File: src/rtl/deint_rd_addr.sv
// Read-side address generator for the deinterleaver RAM: emits the column-wise
// read-address stream of a row-wise written block, offset by the per-link base.
module deint_rd_addr #(
    parameter int ADDRESS   = 16,
    parameter int COLS_LOG2 = 4
) (
    input  logic               clk,
    input  logic               n_rst,
    input  logic               start,
    input  logic [12:0]        m_len,
    input  logic               rd_req,
    output logic               rd_en,
    output logic [ADDRESS-1:0] rd_addr,
    output logic               rd_last,
    output logic               busy,
    output logic               done,
    output logic               err
);

    localparam logic [1:0] IDLE = 2'd0;
    localparam logic [1:0] LOAD = 2'd1;
    localparam logic [1:0] RUN  = 2'd2;
    localparam logic [1:0] DONE = 2'd3;

    localparam logic [ADDRESS-1:0] ROW_STEP = ADDRESS'(1 << COLS_LOG2);

    logic [1:0]           state;
    logic [ADDRESS-1:0]   base;
    logic [8:0]           rows;
    logic [8:0]           row;
    logic [COLS_LOG2-1:0] col;

    logic                 len_ok;
    logic [ADDRESS-1:0]   len_base;
    logic [8:0]           len_rows;

    always_comb begin
        len_ok   = 1'b1;
        len_base = '0;
        len_rows = m_len[12:4];
        case (m_len)
            13'd288:  len_base = ADDRESS'(16'h0000);
            13'd672:  len_base = ADDRESS'(16'h0120);
            13'd1056: len_base = ADDRESS'(16'h03C0);
            13'd432:  len_base = ADDRESS'(16'h07E0);
            13'd1872: len_base = ADDRESS'(16'h0990);
            13'd5616: len_base = ADDRESS'(16'h10E0);
            default:  len_ok   = 1'b0;
        endcase
    end

    // rd_last is registered, so it is computed one beat ahead from the row
    // about to be presented; every supported block has at least 18 rows.
    always_ff @(posedge clk or negedge n_rst) begin
        if (!n_rst) begin
            state   <= IDLE;
            base    <= '0;
            rows    <= '0;
            row     <= '0;
            col     <= '0;
            rd_addr <= '0;
            rd_en   <= 1'b0;
            rd_last <= 1'b0;
            busy    <= 1'b0;
            done    <= 1'b0;
            err     <= 1'b0;
        end else begin
            done <= 1'b0;
            err  <= 1'b0;
            case (state)
                IDLE: begin
                    if (start) begin
                        if (len_ok) begin
                            base  <= len_base;
                            rows  <= len_rows;
                            busy  <= 1'b1;
                            state <= LOAD;
                        end else begin
                            err <= 1'b1;
                        end
                    end
                end
                LOAD: begin
                    row     <= '0;
                    col     <= '0;
                    rd_addr <= base;
                    rd_en   <= 1'b1;
                    rd_last <= 1'b0;
                    state   <= RUN;
                end
                RUN: begin
                    if (rd_req) begin
                        if (rd_last) begin
                            rd_en   <= 1'b0;
                            rd_last <= 1'b0;
                            done    <= 1'b1;
                            state   <= DONE;
                        end else if (row == rows - 9'd1) begin
                            row     <= '0;
                            col     <= col + 1'b1;
                            rd_addr <= base + ADDRESS'(col) + ADDRESS'(1);
                            rd_last <= 1'b0;
                        end else begin
                            row     <= row + 9'd1;
                            rd_addr <= rd_addr + ROW_STEP;
                            rd_last <= (col == '1) && (row == rows - 9'd2);
                        end
                    end
                end
                DONE: begin
                    busy  <= 1'b0;
                    state <= IDLE;
                end
                default: state <= IDLE;
            endcase
        end
    end

endmodule

File: config.mk
export PLATFORM = ihp-sg13g2
export DESIGN_NAME = deint_rd_addr
export DESIGN_NICKNAME = d
export VERILOG_FILES = /design/src/rtl/deint_rd_addr.sv
export SDC_FILE = /design/constraint.sdc
export NUM_CORES = 1
export LEC_CHECK = 0
export BUFFER_PORTS_ARGS = -buffer_cell sg13g2_buf_2
export CAP_MARGIN = 20
export CORE_MARGIN = 20
export CORE_UTILIZATION = 28
export CTS_BUF_LIST = sg13g2_buf_16
export DETAILED_ROUTE_END_ITERATION = 8
export PLACE_DENSITY = 0.41
export SLEW_MARGIN = 20
export SYNTH_ARGS = -nofsm -noshare
export SYNTH_HDL_FRONTEND = slang
export SYNTH_SLANG_ARGS = --single-unit
File: constraint.sdc
create_clock -name clk -period 1.4 [get_ports clk]
set_input_delay 0.07 -clock clk [delete_from_list [all_inputs] [get_ports clk]]
set_output_delay 0.07 -clock clk [all_outputs]
set_load 0.02 [all_outputs]
==> results of run 1 <==
-- routing by layer --
layer | vias to the layer above | GRT usage (%) | wire length [um]
Metal3 | 45 | 9.47 | 7120
Metal4 | 0 | 0 | 239
Metal5 | - | 0 | 0
Metal2 | 1515 | 11.6 | 6710
Metal1 | 1758 | - | -
-- sequential cells by signal, indices dropped and copies added (netlist names) --
name / cells
base: 8
busy: 1
col: 4
done: 1
err: 1
rd_addr: 16
rd_en: 1
rd_last: 1
row: 9
rows: 9
state: 2
-- worst max-delay path: stages, from the launching register on --
cell and delay [ps]:
dfrbpq_2 200, or4_1 260, o21ai_1 100, a21o_1 130, a221oi_1 80, buf_2 130, a21o_2 170, buf_8 100
or4_1 160, o21ai_1 50
-- final cells by class --
| cell class | instances | area [um^2] |
|---|---|---|
| fill | 1480 | 14500 |
| multi-input combinational | 300 | 3400 |
| sequential | 53 | 2600 |
| timing repair buffer | 159 | 1320 |
| clock buffer | 9 | 408 |
| inverter | 20 | 109 |
| clock inverter | 7 | 38.1 |
-- stage by stage --
stage | cell area (um^2) | setup slack, ps | utilization (%) | std cells | hold slack, ps
floorplan | 6550 | -93.0 | - | 413 | 167
global placement | 7290 | -122 | 32.5 | 522 | 258
detailed placement | 7290 | -144 | 32.5 | 522 | 261
CTS | 7830 | -95.9 | 34.9 | 544 | 77.3
global route | 7890 | -214 | 35.2 | 548 | 89.4
finish | 7890 | -109 | 35.2 | 548 | 91.8
-- logic make-up after synthesis --
family                    synth area share [%]
AOI/OAI and AO/OA                         13.9
DFF                                       39.9
xor gates and xnor gates                  5.35
and+or+nand+nor                           25.0
muxes                                     6.69
buffers and inverters                     9.22
-- worst max path at each step --
stage	end	slack [ps]	cells past startpoint
2_1_floorplan	row[1]	-90	11
3_3_place_gp	row[2]	-120	8
3_5_place_dp	row[7]	-140	10
4_1_cts	row[3]	-100	9
5_1_grt	col[2]	-210	9
6_report	row[3]	-110	9
-- synth_stat cells (4+ instances only) --
cell type and instances:
a22oi_1 10, nor3_1 14, and4_1 6, a21o_1 20
o21ai_1 34, inv_1 20, nand2_1 30, buf_2 10
and2_1 13, or2_1 4, dfrbpq_1 53, buf_4 8
nor4_2 6, and3_1 7, buf_1 17, nor2_1 16
nor2b_1 8, nor4_1 10, nand4_1 13, xor2_1 12
a21oi_1 18, nand2b_1 10, mux2_1 24, nand3_1 20
xnor2_1 12
-- power breakdown --
group          internal [mW]  switching, mW
registers               2.08         0.0306
logic                  0.120          0.158
clock network          0.950          0.462
-- repair_timing --
action / 4_1_cts / 5_1_grt
setup buffers: 7 / 5
pin swaps: 25 / 7
resized for setup: 13 / 8
endpoints found under the setup margin: 29 / 30
hold endpoints to repair: 0 / 0
==> results.ini, run 1 <==
[status]
status = finished, violations left
violations = setup timing

[sta]
final_max_slew_viol_count = 0
post-route-period-util_pct = 108
fin_worst_skew_ps = 3.33
setup_ws_ps = -109
worst_pin_slew_ps = 379
maxSlewHeadroom_pct = 84.9
hold_viol = 0
grt_setup_unrepaired = yes
fmax_mhz = 663
drv_fanout = 0
setup_viol = 28
tns_ps = -2050
fin_crit_ps = 1510

[synth]
syn_inst = 413
yosysWarnings = 1
avgSynthCellArea_um2 = 15.8
syn_nets = 430
synth.ff_latch_count = 53
dominantRegCellSynth = dfrbpq_1
syn_area_mm2 = 0.00651
yosys.area.top_type = dfrbpq_1
synth-seq-area-share_pct = 39.9
synth_cell_types = 35
synth_top_area_share_pct = 39.9
ys_top_cells_by_area = dfrbpq_1 40%, mux2_1 6.7%, o21ai_1 4.7%

[worst_setup_path]
arrival_ps = 1540
reg2reg_depth = 9
crit_path_start = rows[2]
r2r-end = row[3]
crit_fanout = 7
required_ps = 1430
setup.worst_path.end_class = flop
critPathLaunchType = flop
r2r_slack_ps = -110
timing.rr.start = rows[2]
critical_path_class = flop to flop

[grt]
grt_max_degree = 9
grt_pass1_wl_mm = 22.0
grt_usage_pct = 5.22
grt_pass1_vias = 3466
antenna_found_initial = 0
overflow = 0

[cells_and_area]
fin_nets = 560
drive_above_1_share_pct = 17.7
layout_commonest_cell = buf_1
diodes = 0
area_growth_syn_to_layout_pct = 21.1
final_cell_mix = 103 x buf_1, 50 x buf_2, 49 x dfrbpq_1

[route]
drcViolationCount = 0
drt-total-wl_mm = 14.1
drtIter0Drc = 131
routedWlPerCell_um = 25.7
vias_per_cell = 6.05
antenna_left = 0
drtPass1Iterations = 4
vias = 3318

[cts]
clkTransAtPathRegs_ps = 20
ctsRootBufferMaster = buf_16
cts.sinks = 53
h-tree-depth = 3
postCtsHoldBufs = 0
cts_inserted_buffers = 9
cts_buffer_depth = 2
cts_tree = done
clk_latency_ps = 160

[die]
dieArea_mm2 = 0.0371
fp.dieW_um = 193
ios = 38
rows = 39
taps = 0
die_h_um = 193
initial_utilization_pct = 29.0
core_area_mm2 = 0.0224

[power_and_ir_drop]
p_leak_nw = 946
p_per_area_mw_per_mm2 = 483
ir_drop_mv = 8.51
power.total_mw = 3.81

[min_path]
min_delay_path_depth = 3
hold_path_class = primary input to flop
worstHoldEndpoint = err
min_from = start

[flow_run]
drv_cap = 0

[placement]
portBuffers = 37
place.gp.congestion = 0.523
dp_hpwl_mm = 11.2

No activity file was read; power rests on OpenSTA's default activity.
==> inputs of run 2 (changes only) <==
--- a/config.mk
+++ b/config.mk
@@ -11,6 +11,7 @@
 export CORE_UTILIZATION = 28
 export CTS_BUF_LIST = sg13g2_buf_16
 export DETAILED_ROUTE_END_ITERATION = 8
+export MAX_ROUTING_LAYER = Metal4
 export PLACE_DENSITY = 0.41
 export SLEW_MARGIN = 20
 export SYNTH_ARGS = -nofsm -noshare
==> run 2 against run 1 <==
The flow still finishes with violations (setup timing). Largest power group unchanged. Sequential cell count is the same. Clock-buffer cell count stayed put. Via count decreased by 0.54%. Sequential share of layout area up 0.054 points. Maximum frequency increased by 1.6%. Clock power barely moved. Register-to-register slack gained 20 ps. Global-route usage is 2.0 points higher.
==> results.ini, run 2 (synthesized netlist as in run 1, its figures left out) <==
[route]
drtIter0Drc = 172  ; +31%
drcViolationCount = 0  ; unchanged
vias = 3300  ; -0.54%
drtPass1Iterations = 6  ; +2
routedWlPerCell_um = 25.7  ; +0.19%
drt-total-wl_mm = 14.1  ; about the same
antenna_left = 0  ; unchanged
vias_per_cell = 6.03  ; -0.36%

[worst_setup_path]
critPathLaunchType = flop
crit_fanout = 7  ; unchanged
critical_path_class = flop to flop
arrival_ps = 1520  ; -20 ps
required_ps = 1430  ; about the same
setup.worst_path.end_class = flop

[grt]
antenna_found_initial = 0  ; unchanged
grt_pass1_vias = 3487  ; +0.61%
grt_max_degree = 9  ; unchanged
grt_pass1_wl_mm = 22.1  ; +0.36%
grt_usage_pct = 7.24  ; +2.0 points
overflow = 0  ; unchanged

[cells_and_area]
final_cell_mix = 103 x buf_1, 49 x buf_2, 48 x dfrbpq_1
fin_area_mm2 = 0.00788  ; about the same
diodes = 0  ; unchanged
fin_nets = 559  ; -0.18%
area_growth_syn_to_layout_pct = 20.9  ; about the same
largest-register = rd_addr
largest_reg_flops = 16  ; unchanged
layout_commonest_cell = buf_1
reg.largest.list = rd_addr (16), row (9), rows (9)
drive_above_1_share_pct = 17.7  ; +0.032 points
fin_cells = 547  ; -0.18%

[cts]
cts_tree = done
clkTransAtPathRegs_ps = 30  ; about the same
cts_inserted_buffers = 9  ; unchanged
clk_latency_ps = 170  ; about the same
ctsRootBufferMaster = buf_16
h-tree-depth = 3  ; unchanged
postCtsHoldBufs = 0  ; unchanged
cts.sinks = 53  ; unchanged
cts_buffer_depth = 2  ; unchanged

[placement]
dp.cells = 522  ; unchanged
place.gp.congestion = 0.649  ; +24%
placed_area_mm2 = 0.00729  ; unchanged
dp_hpwl_mm = 11.2  ; unchanged
portBuffers = 37  ; unchanged
dp_slack_ps = -144  ; unchanged

[sta]
setup_viol = 27  ; -3.6%
worst_pin_slew_ps = 377  ; -1.78 ps
drv_fanout = 0  ; unchanged
maxSlewHeadroom_pct = 85.0  ; about the same
hold_viol = 0  ; unchanged
holdWs_ps = 92.8  ; +1.01 ps
fin_crit_ps = 1490  ; -23.8 ps
fin_worst_skew_ps = 4.64  ; +1.31 ps
grt_setup_unrepaired = yes
post-route-period-util_pct = 106  ; -1.7 points
fmax_mhz = 673  ; +1.6%
final_max_slew_viol_count = 0  ; unchanged
setup_ws_ps = -85.5  ; +23.8 ps

[die]
taps = 0  ; unchanged
fp.dieW_um = 193  ; unchanged
initial_utilization_pct = 29.0  ; unchanged
ios = 38  ; unchanged
rows = 39  ; unchanged
die_h_um = 193  ; unchanged
dieArea_mm2 = 0.0371  ; unchanged
core_area_mm2 = 0.0224  ; unchanged

[power_and_ir_drop]
ir_drop_mv = 8.56  ; +0.55%
power.total_mw = 3.81  ; about the same
p_per_area_mw_per_mm2 = 483  ; +0.13%
p_leak_nw = 946  ; about the same

[flow_run]
drv_cap = 0  ; unchanged

[min_path]
hold_path_class = primary input to flop

[status]
status = finished, violations left
violations = setup timing

==> run 2: layout make-up <==
type / count / area [um^2]
Inverter: 20 / 109
Timing Repair Buffer: 158 / 1320
Sequential cell: 53 / 2610
Fill cell: 1480 / 14600
Multi-Input combinational cell: 300 / 3400
Clock inverter: 7 / 38.1
Clock buffer: 9 / 408
==> run 2: metrics by stage <==
step	setup TNS, ps	utilization (%)
final	-1490	35.1
after global placement	-2150	32.5
after floorplan	-1130	-
after global routing	-5050	35.1
after CTS	-1690	34.9
after detailed placement	-2660	32.5
==> run 2: routing by layer <==
layer,vias up,wire [um],track usage (%)
Metal1,1756,-,-
Metal2,1503,6770,11.6
Metal3,41,7150,9.43
Metal4,0,150,0
Metal5,-,0,-
==> run 2: report_power, final <==
part	total [mW]	switching [mW]	internal [mW]
sequential	2.12	0.0312	2.08
clock	1.41	0.463	0.950
combinational	0.277	0.158	0.119
==> run 2: worst paths after layout <==
path / from / to / slack (ps) / depth (start not counted)
max: rows[2] / row[3] / -90 / 9
max reg2reg: rows[2] / row[3] / -90 / 9
min in group asynchronous: n_rst / row[8] / 240 / 2
min reg2reg: busy / busy / 300 / 2
min: start / err / 90 / 3
max in group asynchronous: n_rst / rd_addr[6] / 800 / 3
==> run 2: critical path, cell delays in order (launching register included) <==
cell and delay, ps:
dfrbpq_2 200, or4_1 250, o21ai_1 100, a21o_1 130
a221oi_1 80, buf_2 120, a21o_2 170, buf_8 100
or4_1 160, o21ai_1 50
==> run 2: timing repair <==
item | in CTS | in global routing
endpoints found under the setup margin | 29 | 30
setup buffers | 7 | 3
pin swaps | 25 | 7
gates resized for setup | 13 | 8
==> inputs of run 3 (changes only) <==
--- a/config.mk
+++ b/config.mk
@@ -13,6 +13,7 @@
 export DETAILED_ROUTE_END_ITERATION = 8
 export MAX_ROUTING_LAYER = Metal4
 export PLACE_DENSITY = 0.41
+export RECOVER_POWER = 50
 export SLEW_MARGIN = 20
 export SYNTH_ARGS = -nofsm -noshare
 export SYNTH_HDL_FRONTEND = slang
==> run 3 against run 2 <==
The run still ends with setup timing unresolved. Via count about the same. Final cell count is the same. Sequential cell count unchanged. Power barely moved. Critical path type unchanged. Largest cell class unchanged. Largest power group unchanged. Highest routed layer unchanged.
==> results.ini, run 3 (synthesized netlist as in run 1, its figures left out) <==
[placement]
dp_slack_ps = -144  ; unchanged
place.gp.congestion = 0.649  ; unchanged
portBuffers = 37  ; unchanged
dp_hpwl_mm = 11.2  ; unchanged
dp.cells = 522  ; unchanged
placed_area_mm2 = 0.00729  ; unchanged

[cells_and_area]
area_growth_syn_to_layout_pct = 20.6
final_cell_mix = 114 x buf_1, 48 x dfrbpq_1, 38 x buf_2
layout_commonest_cell = buf_1
post-route-util_pct = 35.0  ; -0.089 points
reg.largest.list = rd_addr (16), row (9), rows (9)
largest-register = rd_addr
fill_cells = 1484  ; +0.27%
fin_area_mm2 = 0.00786  ; -0.25%
fin_cells = 547  ; unchanged
diodes = 0  ; unchanged
drive_above_1_share_pct = 15.7  ; -2.0 points
fin_nets = 559  ; unchanged
largest_reg_flops = 16  ; unchanged

[worst_setup_path]
crit_slowest_cell = or4_1
crit_buf_inv = 2  ; unchanged
critPathTopFamily = compound AO/OA/AOI/OAI gates
path_cells = or4_1 -> o21ai_1 -> a21o_1 -> a221oi_1 -> buf_2 -> a21o_2 -> buf_8 -> or4_1 -> o21ai_1
slowest_delay_ps = 250  ; about the same
arrival_ps = 1520  ; about the same
required_ps = 1430  ; about the same
crit_fanout = 7  ; unchanged
setup.worst_path.end_class = flop
critPathLaunchType = flop
critical_path_class = flop to flop

[route]
drcViolationCount = 0  ; unchanged
routedWlPerCell_um = 25.7  ; -0.14%
vias = 3297  ; -0.091%
metal4_length_um = 120  ; -20%
drt-total-wl_mm = 14.1  ; -0.14%
vias_per_cell = 6.03  ; about the same
metal2_length_mm = 6.80  ; +0.52%
wl_metal3_mm = 7.13  ; -0.32%
drtPass1Iterations = 6  ; unchanged
antenna_left = 0  ; unchanged
drtIter0Drc = 161  ; -6.4%

[cts]
cts_tree = done
postCtsHoldBufs = 0  ; unchanged
cts_inserted_buffers = 9  ; unchanged
h-tree-depth = 3  ; unchanged
ctsRootBufferMaster = buf_16
clkTransAtPathRegs_ps = 30  ; about the same
cts.sinks = 53  ; unchanged
cts_buffer_depth = 2  ; unchanged
clk_latency_ps = 170  ; about the same

[sta]
maxSlewHeadroom_pct = 85.0  ; about the same
worst_pin_slew_ps = 377  ; -0.231 ps
fin_crit_ps = 1490  ; -0.127 ps
post-route-period-util_pct = 106  ; about the same
hold_viol = 0  ; unchanged
fmax_mhz = 673  ; about the same
holdWs_ps = 92.8  ; +0.0102 ps
drv_fanout = 0  ; unchanged
setup_viol = 27  ; unchanged
tns_ps = -1480  ; +4.86 ps
grt_setup_unrepaired = yes
final_max_slew_viol_count = 0  ; unchanged
setup_ws_ps = -85.4  ; +0.127 ps
fin_worst_skew_ps = 4.64  ; -0.00258 ps

[die]
taps = 0  ; unchanged
fp.dieW_um = 193  ; unchanged
dieArea_mm2 = 0.0371  ; unchanged
initial_utilization_pct = 29.0  ; unchanged
rows = 39  ; unchanged
ios = 38  ; unchanged
die_h_um = 193  ; unchanged
core_area_mm2 = 0.0224  ; unchanged

[status]
status = finished, violations left
violations = setup timing

[power_and_ir_drop]
ir_drop_mv = 8.56  ; about the same
power.total_mw = 3.81  ; about the same
seqPwrFrac_pct = 55.6  ; about the same
pwr-share-comb_pct = 7.3  ; about the same
p_per_area_mw_per_mm2 = 484  ; +0.21%
p_switching_mw = 0.651  ; about the same
clockPowerShare_pct = 37.2  ; about the same
p_leak_nw = 946  ; about the same
netSwitchingFraction_pct = 17.1  ; about the same
internal_power_mw = 3.15  ; about the same

[grt]
grt_pass1_wl_mm = 22.1  ; unchanged
grt_pass1_vias = 3487  ; unchanged
antenna_found_initial = 0  ; unchanged
grt_max_degree = 9  ; unchanged
grt_usage_pct = 7.24  ; unchanged
overflow = 0  ; unchanged

[flow_run]
drv_cap = 0  ; unchanged

[min_path]
hold_path_class = primary input to flop

==> run 3: final timing paths <==
path,end,cells past startpoint,startpoint,slack (ps)
max in group asynchronous,row[0],3,n_rst,730
worst max register to register,row[3],9,rows[2],-90
worst min-delay path,err,3,start,90
min in group asynchronous,rd_addr[8],2,n_rst,280
worst min register to register,busy,2,busy,300
worst max-delay path,row[3],9,rows[2],-90
==> run 3: routing by layer <==
layer,up-vias,GRT usage [%],part of all wire (%)
Metal2,1506,11.6,48
Metal3,35,9.43,51
Metal4,0,0,0.85
Metal5,-,-,0
Metal1,1756,-,-
==> run 3: layout make-up <==
class / count / area, um^2 / area share [%]
clock inverters: 7 / 38.1 / 0.485
multi-input cells: 300 / 3400 / 43.3
repair buffers: 158 / 1300 / 16.5
inverters: 20 / 109 / 1.39
clock buffers: 9 / 408 / 5.20
flip-flops and latches: 53 / 2610 / 33.2
==> run 3: power by group through the flow <==
stage	clock (mW)	combinational [mW]	sequential [mW]
4_1_cts	1.45	0.279	2.12
3_5_place_dp	0	0.274	2.13
5_1_grt	1.51	0.308	2.12
3_3_place_gp	0	0.272	2.13
6_report	1.41	0.276	2.12
2_1_floorplan	0	0.120	2.15
==> run 3: timing repair <==
item                       in CTS  in global routing
gates resized for setup        13                  8
pin swaps                      25                  7
setup buffers                   7                  3
setup endpoints to repair      29                 30
==> run 3: tightest hold or removal path: cells and delay by family <==
family	cells	cell delay [ps]
and+or+nand+nor	1	40
buffers and inverters	2	100
